File: src/rtl/crc9_sched_pkg.sv
// rtl/crc9_sched_pkg.sv - shared widths and FSM state type for the CRC9 encoder scheduler
package crc9_sched_pkg;

  localparam int DATA_W = 128;
  localparam int PAR_W  = 9;
  localparam int CODE_W = DATA_W + PAR_W;

  typedef enum logic [1:0] {
    IDLE,
    LOAD,
    FIRE,
    DONE
  } sched_state_t;

endpackage

File: src/rtl/crc9_enc_sched_rr_arbiter.sv
// rtl/crc9_enc_sched_rr_arbiter.sv - round-robin arbiter with its own last-grant pointer
module rr_arbiter #(
  parameter int N = 4,
  parameter int W = (N > 1) ? $clog2(N) : 1
) (
  input  logic         clk,
  input  logic         reset,
  input  logic [N-1:0] req,
  input  logic         advance,
  output logic [N-1:0] grant,
  output logic [W-1:0] grant_idx,
  output logic [W-1:0] ptr
);

  // Search starts one past the last winner so the previous owner goes to the back.
  always_comb begin : search
    logic found;
    int   idx;
    grant     = '0;
    grant_idx = '0;
    found     = 1'b0;
    idx       = 0;
    for (int k = 1; k <= N; k++) begin
      idx = (int'(ptr) + k) % N;
      if (!found && req[idx[W-1:0]]) begin
        found                = 1'b1;
        grant[idx[W-1:0]]    = 1'b1;
        grant_idx            = idx[W-1:0];
      end
    end
  end

  always_ff @(posedge clk or posedge reset) begin
    if (reset) begin
      ptr <= W'(N - 1);
    end else if (advance) begin
      ptr <= grant_idx;
    end
  end

endmodule

File: src/rtl/crc9_enc_sched.sv
// rtl/crc9_enc_sched.sv - shares one CRC9 encoder among requesters; CRC9_SCHED_TIMEOUT_EN adds a DONE watchdog
module crc9_enc_sched
  import crc9_sched_pkg::*;
#(
  parameter int NUM_REQ     = 4,
  parameter int TAG_W       = $clog2(NUM_REQ),
  parameter int TIMEOUT_CYC = 255
) (
  input  logic                      clk,
  input  logic                      reset,
  input  logic [NUM_REQ-1:0]        req_valid,
  input  logic [NUM_REQ*DATA_W-1:0] req_data,
  output logic [NUM_REQ-1:0]        req_ready,
  output logic                      enc_enable,
  output logic [DATA_W-1:0]         enc_data,
  input  logic [CODE_W-1:0]         enc_code,
  input  logic                      enc_valid,
  output logic                      out_valid,
  input  logic                      out_ready,
  output logic [CODE_W-1:0]         out_code,
  output logic [TAG_W-1:0]          out_tag,
  output logic                      busy,
  output logic                      err_timeout
);

  sched_state_t         state;
  logic [DATA_W-1:0]    hold_data;
  logic [TAG_W-1:0]     cur_tag;
  logic [NUM_REQ-1:0]   grant;
  logic [TAG_W-1:0]     grant_idx;
  logic [TAG_W-1:0]     arb_ptr_unused;
  logic [DATA_W-1:0]    sel_data;
  logic                 advance;

  assign advance = (state == IDLE) && (|req_valid);

  rr_arbiter #(
    .N (NUM_REQ),
    .W (TAG_W)
  ) u_arb (
    .clk       (clk),
    .reset     (reset),
    .req       (req_valid),
    .advance   (advance),
    .grant     (grant),
    .grant_idx (grant_idx),
    .ptr       (arb_ptr_unused)
  );

  always_comb begin
    sel_data = '0;
    for (int i = 0; i < NUM_REQ; i++) begin
      if (grant[i]) begin
        sel_data = req_data[i*DATA_W +: DATA_W];
      end
    end
  end

  assign req_ready = (state == IDLE) ? grant : '0;
  assign enc_data  = hold_data;
  // The encoder holds its output while enable is low, so DONE can pass it straight through.
  assign out_code  = out_valid ? enc_code : '0;
  assign out_tag   = out_valid ? cur_tag : '0;

`ifdef CRC9_SCHED_TIMEOUT_EN
  localparam int TMO_W = ($clog2(TIMEOUT_CYC + 1) > 8) ? $clog2(TIMEOUT_CYC + 1) : 8;
  logic [TMO_W-1:0] tmo_cnt;
  logic             tmo_hit;

  assign tmo_hit = (state == DONE) && !out_ready && (tmo_cnt == TMO_W'(TIMEOUT_CYC - 1));

  always_ff @(posedge clk or posedge reset) begin
    if (reset) begin
      tmo_cnt     <= '0;
      err_timeout <= 1'b0;
    end else begin
      err_timeout <= tmo_hit;
      if (state == FIRE) begin
        tmo_cnt <= '0;
      end else if (out_valid && !out_ready) begin
        tmo_cnt <= tmo_cnt + TMO_W'(1);
      end
    end
  end
`else
  logic unused_timeout_cfg;
  assign unused_timeout_cfg = ^TIMEOUT_CYC;
  assign err_timeout        = 1'b0;
`endif

  always_ff @(posedge clk or posedge reset) begin
    if (reset) begin
      state      <= IDLE;
      hold_data  <= '0;
      cur_tag    <= '0;
      enc_enable <= 1'b0;
      out_valid  <= 1'b0;
      busy       <= 1'b0;
    end else begin
      case (state)
        IDLE: begin
          if (|req_valid) begin
            hold_data  <= sel_data;
            cur_tag    <= grant_idx;
            enc_enable <= 1'b1;
            busy       <= 1'b1;
            state      <= LOAD;
          end
        end
        LOAD: begin
          state <= FIRE;
        end
        FIRE: begin
          enc_enable <= 1'b0;
          out_valid  <= 1'b1;
          state      <= DONE;
        end
        DONE: begin
          if (out_ready) begin
            out_valid <= 1'b0;
            busy      <= 1'b0;
            state     <= IDLE;
          end
`ifdef CRC9_SCHED_TIMEOUT_EN
          else if (tmo_hit) begin
            out_valid <= 1'b0;
            busy      <= 1'b0;
            state     <= IDLE;
          end
`endif
        end
        default: begin
          state <= IDLE;
        end
      endcase
    end
  end

  // A codeword in DONE without encoder valid means the encoder lost the job mid-flight.
  a_enc_valid_in_done: assert property (@(posedge clk) disable iff (reset)
    (state == DONE) |-> enc_valid);

endmodule
File: config.mk
export PLATFORM = asap7
export DESIGN_NAME = crc9_enc_sched
export DESIGN_NICKNAME = d
export VERILOG_FILES = /design/src/rtl/crc9_sched_pkg.sv /design/src/rtl/crc9_enc_sched_rr_arbiter.sv /design/src/rtl/crc9_enc_sched.sv
export SDC_FILE = /design/constraint.sdc
export NUM_CORES = 1
export LEC_CHECK = 0
export BUFFER_PORTS_ARGS = -buffer_cell BUFx4_ASAP7_75t_R
export CAP_MARGIN = 20
export CORE_AREA = 1.5 1.5 30.5 30.7
export CORNER = WC
export DETAILED_ROUTE_END_ITERATION = 8
export DIE_AREA = 0 0 32 32.2
export PLACE_DENSITY_LB_ADDON = 0.2
export SKIP_CTS_REPAIR_TIMING = 1
export SLEW_MARGIN = 30
export SYNTH_ARGS = -nofsm -noshare
export SYNTH_HDL_FRONTEND = slang
export SYNTH_SLANG_ARGS = --single-unit
File: constraint.sdc
# times in ps, capacitances in fF
create_clock -name clk -period 1310 [get_ports clk]
set_input_delay 196.5 -clock clk [delete_from_list [all_inputs] [get_ports clk]]
set_output_delay 196.5 -clock clk [all_outputs]
set_load 2 [all_outputs]
After elaboration in Yosys (flattened, before gate mapping)
Index checks and enable logic that the tools add are counted.
{ "classes": {"addsub": 4, "order_cmp": 8, "n_eq_ne": 5, "n_mux": 42, "n_bitwise": 3, "n_reduce_logical": 21} }
{ "ops": {"columns": ["operator", "count"], "rows": [
  ["$mux 128", 4],
  ["$mux 137", 1],
  ["$mux 4", 5],
  ["$mux 2", 7],
  ["$mux 1", 13],
  ["$lt 2x3->1 const B", 4],
  ["$or 4x4->4", 3],
  ["$bmux 1 s2", 4],
  ["$demux 1 s2", 4],
  ["$ge 2x1->1 const B", 4],
  ["$logic_and 1x1->1", 8],
  ["$pmux 2 s4", 1],
  ["$reduce_and 2->1", 4],
  ["$pmux 1 s2", 3],
  ["$reduce_bool 2->1", 3],
  ["$add 2x1->2 const B", 2],
  ["$add 2x2->2 const B", 2],
  ["$eq 2x2->1 const B", 2],
  ["$reduce_or 4->1", 1],
  ["$logic_not 1->1", 3],
  ["$reduce_and 3->1", 1],
  ["$eq 2x1->1 const B", 1],
  ["$logic_not 2->1", 1],
  ["$ne 2x1->1 const B", 1],
  ["$ne 2x2->1 const B", 1]
]} }
{ "word_totals": {"ff_bits": 137, "in_bits": 657, "elab_cells": 90} }

Longest topological paths before layout
Gate-level depths: netlist of the first run.
{ "depth": {"ltp_word": 17, "depth_mapped": 8, "mapped_depth_nobuf": 5} }

Hierarchy
Synthesis of the first run repeated with hierarchy kept, for this count alone.
{ "hier_totals": {"hier_cells": 1374, "hier_area_um2": 166.168} }
{ "by_module_without_submodules": {"columns": ["mod", "n_inst", "cells_per_inst", "area_each_um2"], "rows": [
  ["crc9_enc_sched", 1, 1336, 162.013],
  ["rr_arbiter", 1, 38, 4.155]
]} }

Worst setup path before layout of the first run
No wires, ideal clock.
{ "synth_path": {"kind": "input to output", "from": "input req_valid[2]", "to": "output req_ready[3]", "arrival_time_ps": 452.4, "path_slack_ps": 661.1, "stages": 7, "cell_sequence": "BUFx3 > OR3x1 > OA31x2 > AO21x2 > BUFx6f > BUFx12f > NOR2x1"} }
{ "synth_between": {"elab_chain_len": 13, "elab_cells_between_ends": 25, "classes_between": "mux (16); bitwise (3); reduce/logical (6)"} }
{ "synth_lines": {"columns": ["item", "line_no", "text"], "rows": [
  ["start, declared", "crc9_enc_sched.sv:11", "input logic [NUM_REQ-1:0] req_valid,"],
  ["$bmux 1 s2", "crc9_enc_sched_rr_arbiter.sv:25", "if (!found && req[idx[W-1:0]]) begin"],
  ["$mux 1 (not written as such)", "crc9_enc_sched_rr_arbiter.sv:25", null],
  ["$mux 1", "crc9_enc_sched_rr_arbiter.sv:25", null],
  ["$logic_not 1->1", "crc9_enc_sched_rr_arbiter.sv:25", null],
  ["$logic_and 1x1->1", "crc9_enc_sched_rr_arbiter.sv:25", null],
  ["$mux 1", "crc9_enc_sched_rr_arbiter.sv:25", null],
  ["$logic_not 1->1", "crc9_enc_sched_rr_arbiter.sv:25", null],
  ["$logic_and 1x1->1", "crc9_enc_sched_rr_arbiter.sv:25", null],
  ["$mux 1", "crc9_enc_sched_rr_arbiter.sv:25", null],
  ["$logic_not 1->1", "crc9_enc_sched_rr_arbiter.sv:25", null],
  ["$logic_and 1x1->1", "crc9_enc_sched_rr_arbiter.sv:25", null],
  ["$mux 4 (*)", "crc9_enc_sched_rr_arbiter.sv:25", null],
  ["$mux 4 (*)", "crc9_enc_sched.sv:59", "assign req_ready = (state == IDLE) ? grant : '0;"],
  ["end, declared", "crc9_enc_sched.sv:13", "output logic [NUM_REQ-1:0] req_ready,"]
]} }
Every way passes the cells marked *; elsewhere a longest branch is shown, timed or not. The select of a mux whose other input is x is not followed.

Worst setup path in the final report of the first run
{ "layout_path": {"from": "register u_arb.ptr[1]", "to": "output req_ready[3]"} }
{ "layout_between": {"elab_chain_len": 14, "elab_cells_between_ends": 49, "classes_between": "add/sub (4); order compare (8); mux (24); bitwise (3); reduce/logical (10)"} }
{ "layout_lines": {"columns": ["item", "line_no", "text"], "rows": [
  ["start, declared", "crc9_enc_sched_rr_arbiter.sv:12", "output logic [W-1:0] ptr"],
  ["start signal, assigned", "crc9_enc_sched_rr_arbiter.sv:35", "ptr <= W'(N - 1);"],
  ["start signal, assigned", "crc9_enc_sched_rr_arbiter.sv:37", "ptr <= grant_idx;"],
  ["parallel branches: the longest is 12 deep, another holds $lt 2x3->1", null, null],
  ["$mux 4 (*)", "crc9_enc_sched_rr_arbiter.sv:25", null],
  ["$mux 4 (*)", "crc9_enc_sched.sv:59", null]
]} }
Mark *: on every way between the ends. The select of a mux whose other input is x is not followed.

==> results of run 1 <==
-- cell type report --
class | instances | area [sq um] | area share, %
well taps | 268 | 7.815 | 2.900
multi-input cells | 574 | 73.34 | 27.21
tie cells | 138 | 6.036 | 2.240
clock inverters | 12 | 2.158 | 0.8007
flip-flops and latches | 137 | 51.93 | 19.27
inverters | 525 | 23.05 | 8.553
clock buffers | 20 | 5.657 | 2.099
repair buffers | 960 | 99.51 | 36.92
-- metrics by stage --
stage / setup slack, ps / instances / total power (W) / hold WS, ps
floorplan: 278.0 / 1479 / 0.0005453 / 80.27
global placement: 554.6 / 2593 / 0.0007787 / 82.94
detailed placement: 551.3 / 2597 / 0.0007836 / 83.12
CTS: 514.1 / 2629 / 0.0009165 / 83.04
global route: 490.4 / 2634 / 0.0009476 / 84.75
finish: 520.4 / 2634 / 0.0009069 / 82.51
-- critical path: cells and delay by family, from the launching register on --
kind            cells  cell delay (ps)
simple gates        1               39
buf+inv             2              114
compound gates      2              161
flops               1              146
-- power groups by stage --
stage               Combinational [W]  Clock (W)  Sequential [W]
floorplan                    0.000331          0        0.000214
global placement             0.000557          0        0.000221
detailed placement           0.000561          0        0.000222
CTS                          0.000563   0.000133        0.000221
global route                 0.000587   0.000137        0.000224
finish                       0.000557   0.000130        0.000220
-- cells in the mapped netlist --
cell         instances
TIELOx1              1
BUFx3               17
OA21x2               2
DFFASRHQNx1        137
AND3x1               2
AOI22x1            129
INVx1              525
OR3x1                3
AO22x1               1
AOI211x1             2
OA31x2               1
AO221x1              3
AND2x2             141
BUFx12f              1
NAND2x1              7
OA222x2            128
BUFx6f               1
TIEHIx1              1
AOI21x1            129
AO21x1              14
BUFx2               85
NOR2x1               9
AO21x2               1
OAI21x1              1
OR2x2                1
BUFx4f               1
-- worst paths after layout --
| check | end | startpoint | cells past startpoint |
|---|---|---|---|
| min in group asynchronous | enc_data[32]$_DFFE_PP0P_ | reset | 2 |
| max in group asynchronous | u_arb.ptr[0]$_DFFE_PP1P_ | reset | 3 |
| worst min register to register | enc_data[12]$_DFFE_PP0P_ | enc_data[12]$_DFFE_PP0P_ | 1 |
| worst min-delay path | enc_data[12]$_DFFE_PP0P_ | enc_data[12]$_DFFE_PP0P_ | 1 |
| worst max-delay path | req_ready[3] | u_arb.ptr[1]$_DFFE_PP1P_ | 5 |
| worst max register to register | enc_data[78]$_DFFE_PP0P_ | state[0]$_DFFE_PP0P_ | 8 |
-- routing by layer --
metal / track usage (%) / vias up
M4: 6.374 / 657
M5: 8.113 / 0
M1: - / 6229
M3: 17.06 / 1447
M2: 15.94 / 8659
M6: 0 / 0
M7: 0 / -
-- registers in the layout, summed over array words and instances (netlist names) --
name / flops
enc_data: 128
cur_tag: 2
state: 2
u_arb.ptr: 2
busy: 1
enc_enable: 1
out_valid: 1
-- cells in the final DEF, fill, tap and decap left out, drive strengths merged --
master,count
BUF,980
INV,533
AND2,141
DFFASRHQN,137
TIEHI,137
AOI21,129
AOI22,129
OA222,128
AO21,15
NOR2,9
NAND2,7
CKINVDC,4
OR3,3
AO221,3
AOI211,2
AND3,2
OA21,2
OA31,1
OR2,1
OAI21,1
AO22,1
TIELO,1
-- cells by family after synthesis --
family                 after synthesis
AND/OR/NAND/NOR                    163
flip-flops                         137
other                                2
buffers and inverters              630
AO/OA/AOI/OAI                      411
==> flow_metrics.py, run 1 <==
metrics = {
    "cells_and_area": {
        "post-route-util_pct": 32.23,
        "antenna_cells": 0,
        "nFillCells": 4027,
        "drive_above_1_share_pct": 53.72,
        "final_cell_area_sq_um": 269.5,
        "nNetsFinal": 3010,
        "areaGrowthSynthToFinish_pct": 72.22,
    },
    "routing": {
        "wl_m3_mm": 3.483,
        "avgRoutedWirePerCell_microns": 3.167,
        "top_layer": "M5",
        "drt-m2-wl_mm": 2.426,
        "drt_iter0_markers": 320,
        "ant_nets": 0,
        "route.final.wire_length_mm": 8.341,
        "drt_first_pass_iters": 4,
        "vias_per_cell": 6.451,
        "via_count": 16992,
        "drc": 0,
        "routed-wl-m4_mm": 1.165,
    },
    "timing": {
        "hold_violations": 0,
        "finalCriticalPeriod_ps": 789.6,
        "fin_crit_sh_pct": 60.27,
        "tns_ps": 0,
        "drv_slew": 0,
        "relSlewSlack_pct": 24.58,
        "fin_skew_ps": 8.635,
        "worst_slew_pin_slew_ps": 241.3,
        "rsz0062_at_grt": "false",
        "setup_viol": 0,
        "clock.fmax_mhz": 1266,
    },
    "floorplan": {
        "num_rows": 107,
        "io_pins": 932,
        "initial_utilization_pct": 18.71,
        "core-area_sq_um": 836.2,
        "die_x_microns": 32,
        "die_area_sq_um": 1030,
        "die_h_microns": 32.20,
    },
    "setup_path": {
        "cp-start-kind": "flop",
        "cp_cell_sequence": "INVx1, OA31x2, AO21x2, NOR2x1, BUFx4",
        "critPathKind": "reg -> out",
        "worst_setup_path_end_kind": "primary output",
        "crit_arrival_ps": 593,
        "crit_fanout": 26,
        "crit_required_ps": 1114,
        "cpPeakStageDelay_ps": 146,
        "reg2reg_slack_ps": 622,
        "critPathSlowestCell": "DFFASRHQNx1",
    },
    "power_and_ir_drop": {
        "power.leakage_nw": 3237,
        "intPower_w": 0.0005467,
        "power_frac_comb_pct": 61.4,
        "peakVddDrop_v": 0.001066,
        "switching_share_pct": 39.36,
        "p_per_area_nw_per_um2": 3365,
        "p_seq_share_pct": 24.3,
        "power_switching_w": 0.0003570,
        "power.share.clock_pct": 14.3,
    },
    "clock_tree": {
        "cts_tree": "built",
        "htreeDepth": 4,
        "cts_buffers": 17,
        "path_clk_slew_ps": 20,
        "clk_latency_ps": 118,
        "clockBufferDepth": 2,
        "cts.sinks": 137,
        "root_buffer": "BUFx8",
    },
    "synthesis": {
        "synthCells": 1343,
        "ys_seq_area_share_pct": 33.19,
        "ys_types": 26,
        "yosys.area_share.simple_pct": 9.112,
        "synth_top_area_share_pct": 33.19,
        "ys_warn_count": 1,
        "synth.area.top_cells": "DFFASRHQNx1 (33%), INVx1 (15%), OA222x2 (14%), AOI22x1 (12%), AOI21x1 (9.6%)",
        "synth_comb_area_leader": "compound AO/OA/AOI/OAI gates",
        "synth_xor_area_share_pct": 0,
        "syn-cell-area_sq_um": 156.5,
        "yosys_register_bits": 137,
        "avgSynthCellArea_sq_um": 0.1165,
        "synth_compound_area_share_pct": 37.72,
        "synth_adder_area_share_pct": 0,
        "yosysTopAreaCell": "DFFASRHQNx1",
    },
    "global_routing": {
        "overflow": 0,
        "grt_max_degree": 77,
        "grt_pass1_vias": 16520,
        "grt_usage_pct": 9.497,
        "grt_pass1_wl_mm": 11.52,
    },
    "status": {
        "status": "completed",
    },
    "placement": {
        "numPortBuffers": 929,
        "place.gp.congestion": 0.6403,
        "place_area_sq_um": 260.2,
        "place_hpwl_mm": 7.258,
    },
    "hold_path": {
        "hold_path_class": "reg -> reg",
    },
    "flow_run": {
        "cap_violations": 0,
    },
}
Power figures use the tool's default switching activity.
==> inputs of run 2 (changes only) <==
- ABC_AREA: not set -> 1
- CORE_AREA: 1.5 1.5 30.5 30.7 -> 1.5 1.5 30.6 30.8
- DIE_AREA: 0 0 32 32.2 -> 0 0 32.1 32.3
- clock period: 1310 -> 810 ps (I/O delays scaled with it)
==> run 2 against run 1 <==
- non-clock buffer count rose by 38
- utilization rose by 4.9 points
- final cell count rose by 13%
- count of clock-buffer cells in the layout fell by 1
- final area rose by 17%
==> flow_metrics.py, run 2 <==
metrics = {
    "timing": {
        "hold_ws_ps": 15.81,
        "setup_ws_ps": 29.28,
        "fin_crit_sh_pct": 96.38,
        "rsz0062_at_grt": "true",
        "drv_slew": 0,
        "tns_ps": 0,
        "finalCriticalPeriod_ps": 780.7,
        "hold_violations": 0,
        "fin_skew_ps": 19.91,
        "clock.fmax_mhz": 1281,
        "setup_viol": 0,
        "worst_slew_pin_slew_ps": 219.4,
        "relSlewSlack_pct": 31.43,
    },
    "flow_run": {
        "cap_violations": 0,
    },
    "setup_path": {
        "crit_family": "simple AND/OR/NAND/NOR gates",
        "cp_common_cell": "NAND2x2",
        "reg2reg_from": "u_arb.ptr[0]$_DFFE_PP1P_",
        "critPathBufInv": 3,
        "worst_setup_path_end_kind": "primary output",
        "ff2ff_path_depth": 13,
        "cp-start-kind": "flop",
        "reg2reg_slack_ps": 118,
        "r2r-end": "enc_data[21]$_DFFE_PP0P_",
        "crit_required_ps": 689,
        "cp_cell_sequence": "BUFx6f, XOR2x2, OAI21x1, NAND2x2, NOR2x2, BUFx2, NAND3x1, NAND2x2, OR2x2, AND2x2, BUFx4",
        "crit_arrival_ps": 659,
        "critPathKind": "reg -> out",
        "crit_fanout": 10,
        "critPathSlowestCell": "DFFASRHQNx1",
        "cpPeakStageDelay_ps": 98,
    },
    "routing": {
        "via_count": 20354,
        "avgRoutedWirePerCell_microns": 3.338,
        "route.final.wire_length_mm": 9.978,
        "drt_iter0_markers": 237,
        "drc": 0,
        "ant_nets": 0,
        "drt_first_pass_iters": 4,
        "vias_per_cell": 6.810,
    },
    "clock_tree": {
        "cts_buffers": 17,
        "cts_tree": "built",
        "htreeDepth": 4,
        "root_buffer": "BUFx8",
        "cts.sinks": 137,
        "clockBufferDepth": 2,
        "path_clk_slew_ps": 20,
        "clk_latency_ps": 128,
    },
    "placement": {
        "place_area_sq_um": 302.8,
        "place_hpwl_mm": 8.258,
        "place.gp.congestion": 0.5951,
        "numPortBuffers": 929,
        "preCtsSetupSlack_ps": 71.01,
    },
    "power_and_ir_drop": {
        "p_per_area_nw_per_um2": 7500,
        "peakVddDrop_v": 0.002609,
        "power.leakage_nw": 3852,
    },
    "synthesis": {
        "synth_common_cells": "OAI21x1 (305), NOR2x1 (279), AOI21x1 (242)",
        "synth.area.top_cells": "DFFASRHQNx1 (26%), OAI21x1 (18%), AOI21x1 (14%), NOR2x1 (12%), NAND2x1 (6.8%)",
        "synth_top_area_share_pct": 26.07,
        "avgSynthCellArea_sq_um": 0.1173,
        "yosys_register_bits": 137,
        "synthFlopType": "DFFASRHQNx1",
        "ys_warn_count": 1,
        "synthArstFlopShare_pct": 100.0,
        "syn-cell-area_sq_um": 199.2,
        "ys_types": 28,
        "yosysTopAreaCell": "DFFASRHQNx1",
        "ys_seq_area_share_pct": 26.07,
        "yosysMostFrequentCell": "OAI21x1",
        "synthCells": 1698,
    },
    "global_routing": {
        "overflow": 0,
        "grt_pass1_wl_mm": 13.69,
        "grt_max_degree": 126,
        "grt_pass1_vias": 18650,
        "grt_usage_pct": 11.31,
    },
    "status": {
        "status": "completed",
    },
    "cells_and_area": {
        "final_cell_area_sq_um": 314.2,
        "areaGrowthSynthToFinish_pct": 57.73,
        "layout_commonest_cell": "BUFx4",
        "nNetsFinal": 3363,
        "layout_common_cells": "BUFx4 (929), OAI21x1 (305), NOR2x1 (279)",
        "drive_above_1_share_pct": 48.01,
        "largest_register_ffs": 128,
        "antenna_cells": 0,
    },
    "floorplan": {
        "initial_utilization_pct": 23.51,
        "die_h_microns": 32.30,
        "die_area_sq_um": 1037,
        "io_pins": 932,
        "num_rows": 108,
        "die_x_microns": 32.10,
        "core-area_sq_um": 847.2,
    },
    "hold_path": {
        "hold_path_class": "in -> reg",
        "min-delay-start": "out_ready",
        "hold_end": "state[0]$_DFFE_PP0P_",
        "holdPathStages": 2,
    },
}
[run 2: report_power, final]
| part | total (W) | switching, W | internal [W] |
|---|---|---|---|
| Combinational | 0.00183 | 0.00105 | 0.000776 |
| Clock | 0.000213 | 0.0000868 | 0.000126 |
| Sequential | 0.000311 | 0.0000235 | 0.000288 |
| Total | 0.00236 | 0.00116 | 0.00119 |
[run 2: logic make-up (layout without fill, tap and decap cells)]
group / count (synthesis) / in the layout / share of synthesized area [%]
buffers and inverters: 295 / 1179 / 9.142
AND/OR/NAND/NOR: 597 / 597 / 26.51
AO/OA/AOI/OAI: 665 / 665 / 38.06
other: 2 / 138 / 0.04392
flip-flops: 137 / 137 / 26.07
XOR/XNOR: 2 / 2 / 0.1684
[run 2: worst register-to-register path, stage delays in order (launching register included)]
cell and delay [ps]:
DFFASRHQNx1 98, BUFx2 41, BUFx2 54, OAI21x1 34
NOR2x1 25, AOI21x1 46, NAND2x1 36, NOR2x1 39
BUFx3 67, BUFx5 80, OAI21x1 56, NAND2x1 30
NOR2x1 24, AOI21x1 19
[run 2: per-layer routing]
metal / routed length, microns / share of wire (%) / up-vias / global-route usage (%)
M1: - / - / 7362 / -
M2: 3386 / 34 / 10725 / 22.70
M3: 3845 / 39 / 1746 / 18.69
M4: 1853 / 19 / 509 / 9.721
M5: 892 / 8.9 / 8 / 5.497
M6: 0 / 0 / 4 / 0
M7: 0 / 0 / - / 0
[run 2: how the worst max path moves through the flow]
stage                     slack (ps)  cells after the start                       end                     start
after floorplan                  163                     12              req_ready[2]  u_arb.ptr[0]$_DFFE_PP1P_
after global placement            75                     13  enc_data[45]$_DFFE_PP0P_              req_valid[2]
after detailed placement          71                     13  enc_data[75]$_DFFE_PP0P_              req_valid[2]
after CTS                        -22                     13              req_ready[1]  u_arb.ptr[0]$_DFFE_PP1P_
after global routing              -1                     11              req_ready[1]  u_arb.ptr[0]$_DFFE_PP1P_
final                             29                     11              req_ready[2]  u_arb.ptr[0]$_DFFE_PP1P_
[run 2: area by class of cell]
type,instances,area (sq um)
Clock inverter,12,2.289
Tap cell,271,7.902
Fill cell,4267,533.0
Timing Repair Buffer,998,104.5
Multi-Input combinational cell,1264,129.1
Clock buffer,19,5.657
Tie cell,138,6.036
Inverter,150,6.809
Sequential cell,137,51.93
[run 2: per-stage QoR]
stage | power [W] | instances | utilization (%)
floorplan | 0.001615 | 1834 | -
global placement | 0.002114 | 2938 | 35.61
detailed placement | 0.002131 | 2942 | 35.74
CTS | 0.002349 | 2973 | 36.68
global route | 0.002468 | 2989 | 37.09
finish | 0.002356 | 2989 | 37.09
==> inputs of run 3 (changes only) <==
- CELL_PAD_IN_SITES_DETAIL_PLACEMENT: not set -> 0
- CELL_PAD_IN_SITES_GLOBAL_PLACEMENT: not set -> 1
- CTS_BUF_LIST: not set -> BUFx2_ASAP7_75t_R BUFx4_ASAP7_75t_R BUFx8_ASAP7_75t_R
- REMOVE_ABC_BUFFERS: not set -> 1
==> run 3 against run 2 <==
- maximum frequency up 1.7%
- utilization down 0.65 points
- sequential power about the same
- combinational power down 3%
- hold slack better by 32 ps
- critical endpoint is now req_ready[3]
- critical path type unchanged
==> flow_metrics.py, run 3 (synthesis results as in run 2) <==
metrics = {
    "status": {
        "status": "completed",
    },
    "clock_tree": {
        "root_buffer": "BUFx8",
        "cts_buffers": 17,
        "clk_latency_ps": 94,
        "cts.sinks": 137,
        "htreeDepth": 4,
        "clockBufferDepth": 2,
        "path_clk_slew_ps": 25,
        "cts_tree": "built",
    },
    "hold_path": {
        "hold_path_class": "in -> reg",
    },
    "power_and_ir_drop": {
        "power.leakage_nw": 3741,
        "peakVddDrop_v": 0.003155,
        "p_per_area_nw_per_um2": 7227,
    },
    "routing": {
        "ant_nets": 0,
        "avgRoutedWirePerCell_microns": 3.243,
        "drt_iter0_markers": 273,
        "drc": 0,
        "vias_per_cell": 6.617,
        "route.final.wire_length_mm": 9.644,
        "via_count": 19680,
        "drt_first_pass_iters": 4,
    },
    "timing": {
        "worst_slew_pin_slew_ps": 217.8,
        "fin_skew_ps": 5.137,
        "setup_viol": 0,
        "finalCriticalPeriod_ps": 767.7,
        "rsz0062_at_grt": "false",
        "relSlewSlack_pct": 31.95,
        "drv_slew": 0,
        "hold_violations": 0,
        "tns_ps": 0,
        "fin_crit_sh_pct": 94.78,
        "clock.fmax_mhz": 1303,
    },
    "floorplan": {
        "initial_utilization_pct": 23.51,
        "die_x_microns": 32.10,
        "num_rows": 108,
        "core-area_sq_um": 847.2,
        "io_pins": 932,
        "die_area_sq_um": 1037,
        "die_h_microns": 32.30,
    },
    "cells_and_area": {
        "layout_commonest_cell": "BUFx4",
        "multi_input_area_sq_um": 129.0,
        "nNetsFinal": 3347,
        "areaGrowthSynthToFinish_pct": 54.96,
        "antenna_cells": 0,
        "layout_common_cells": "BUFx4 (929), OAI21x1 (305), NOR2x1 (279)",
        "fin_cells": 2974,
        "drive_above_1_share_pct": 47.65,
        "largest_register_ffs": 128,
        "seqCellArea_sq_um": 51.93,
        "nFillCells": 4393,
    },
    "global_routing": {
        "overflow": 0,
        "grt_usage_pct": 10.90,
        "grt_max_degree": 97,
        "grt_pass1_vias": 18895,
        "grt_pass1_wl_mm": 13.26,
    },
    "placement": {
        "numPortBuffers": 929,
        "placed_cells": 2939,
        "place_hpwl_mm": 8.042,
        "place.gp.congestion": 0.6046,
    },
    "setup_path": {
        "crit_family": "simple AND/OR/NAND/NOR gates",
        "cp-start-kind": "flop",
        "cpPeakStageDelay_ps": 86,
        "crit_required_ps": 689,
        "crit_arrival_ps": 646,
        "critPathBufInv": 3,
        "cp_cell_sequence": "BUFx3, XOR2x2, OAI21x1, NAND2x2, NOR2x2, NAND2x2, AOI21x1, NOR2x1, INVx2, AND2x2, BUFx4",
        "cp_common_cell": "NAND2x2",
        "worst_setup_path_end_kind": "primary output",
        "critPathKind": "reg -> out",
        "crit_fanout": 20,
        "critPathSlowestCell": "DFFASRHQNx1",
    },
    "flow_run": {
        "cap_violations": 0,
    },
}
run 3: changes by cell type in the layout (fill, tap and decap cells not counted), moves of 4 or more:
cell,previous run,this run
BUFx8,3,18
BUFx2,18,12
BUFx16f,23,5
BUFx3,11,7
BUFx6f,15,11
BUFx5,12,16
run 3: area by class of cell:
class,count,area share (%)
tap,271,2.560
sequential,137,16.83
timing repair buffer,982,33.12
clock buffer,20,1.068
multi-input combinational,1264,41.79
clock inverter,12,0.5007
inverter,150,2.187
tie,138,1.956
run 3: worst paths after layout:
| path | startpoint | end | slack, ps | depth (start not counted) |
|---|---|---|---|---|
| min in group asynchronous | reset | enc_data[116]$_DFFE_PP0P_ | 60 | 2 |
| min | out_ready | state[0]$_DFFE_PP0P_ | 48 | 2 |
| max in group asynchronous | reset | enc_data[70]$_DFFE_PP0P_ | 481 | 5 |
| min reg2reg | cur_tag[1]$_DFFE_PP0P_ | cur_tag[1]$_DFFE_PP0P_ | 84 | 1 |
| max | u_arb.ptr[0]$_DFFE_PP1P_ | req_ready[3] | 42 | 11 |
| max reg2reg | u_arb.ptr[0]$_DFFE_PP1P_ | enc_data[45]$_DFFE_PP0P_ | 123 | 13 |
run 3: metal layers:
| layer | track usage, % | wire length [microns] | vias to the layer above |
|---|---|---|---|
| M3 | 19.13 | 3962 | 1478 |
| M1 | - | - | 7330 |
| M7 | 0 | 1 | - |
| M5 | 7.987 | 1243 | 24 |
| M2 | 19.63 | 2974 | 10240 |
| M4 | 7.797 | 1461 | 586 |
| M6 | 0 | 0 | 22 |
run 3: where the power goes:
group | leakage, nW | switching (W) | internal (W) | total, W
combinational | 3300 | 0.00102 | 0.000755 | 0.00178
clock | 79.7 | 0.0000711 | 0.0000672 | 0.000138
sequential | 361 | 0.0000242 | 0.000287 | 0.000312
run 3: metrics by stage:
step / instance area [sq um] / setup slack (ps) / total power [W] / util, % / hold WS [ps]
CTS: 307.8 / 24.96 / 0.002257 / 36.33 / 40.83
finish: 308.7 / 42.30 / 0.002231 / 36.43 / 47.73
detailed placement: 303.0 / 109.8 / 0.002115 / 35.76 / 85.22
global placement: 301.2 / 109.0 / 0.002094 / 35.56 / 84.82
global route: 308.7 / 11.06 / 0.002346 / 36.43 / 37.81
floorplan: 193.5 / -1143 / 0.001602 / - / 81.30
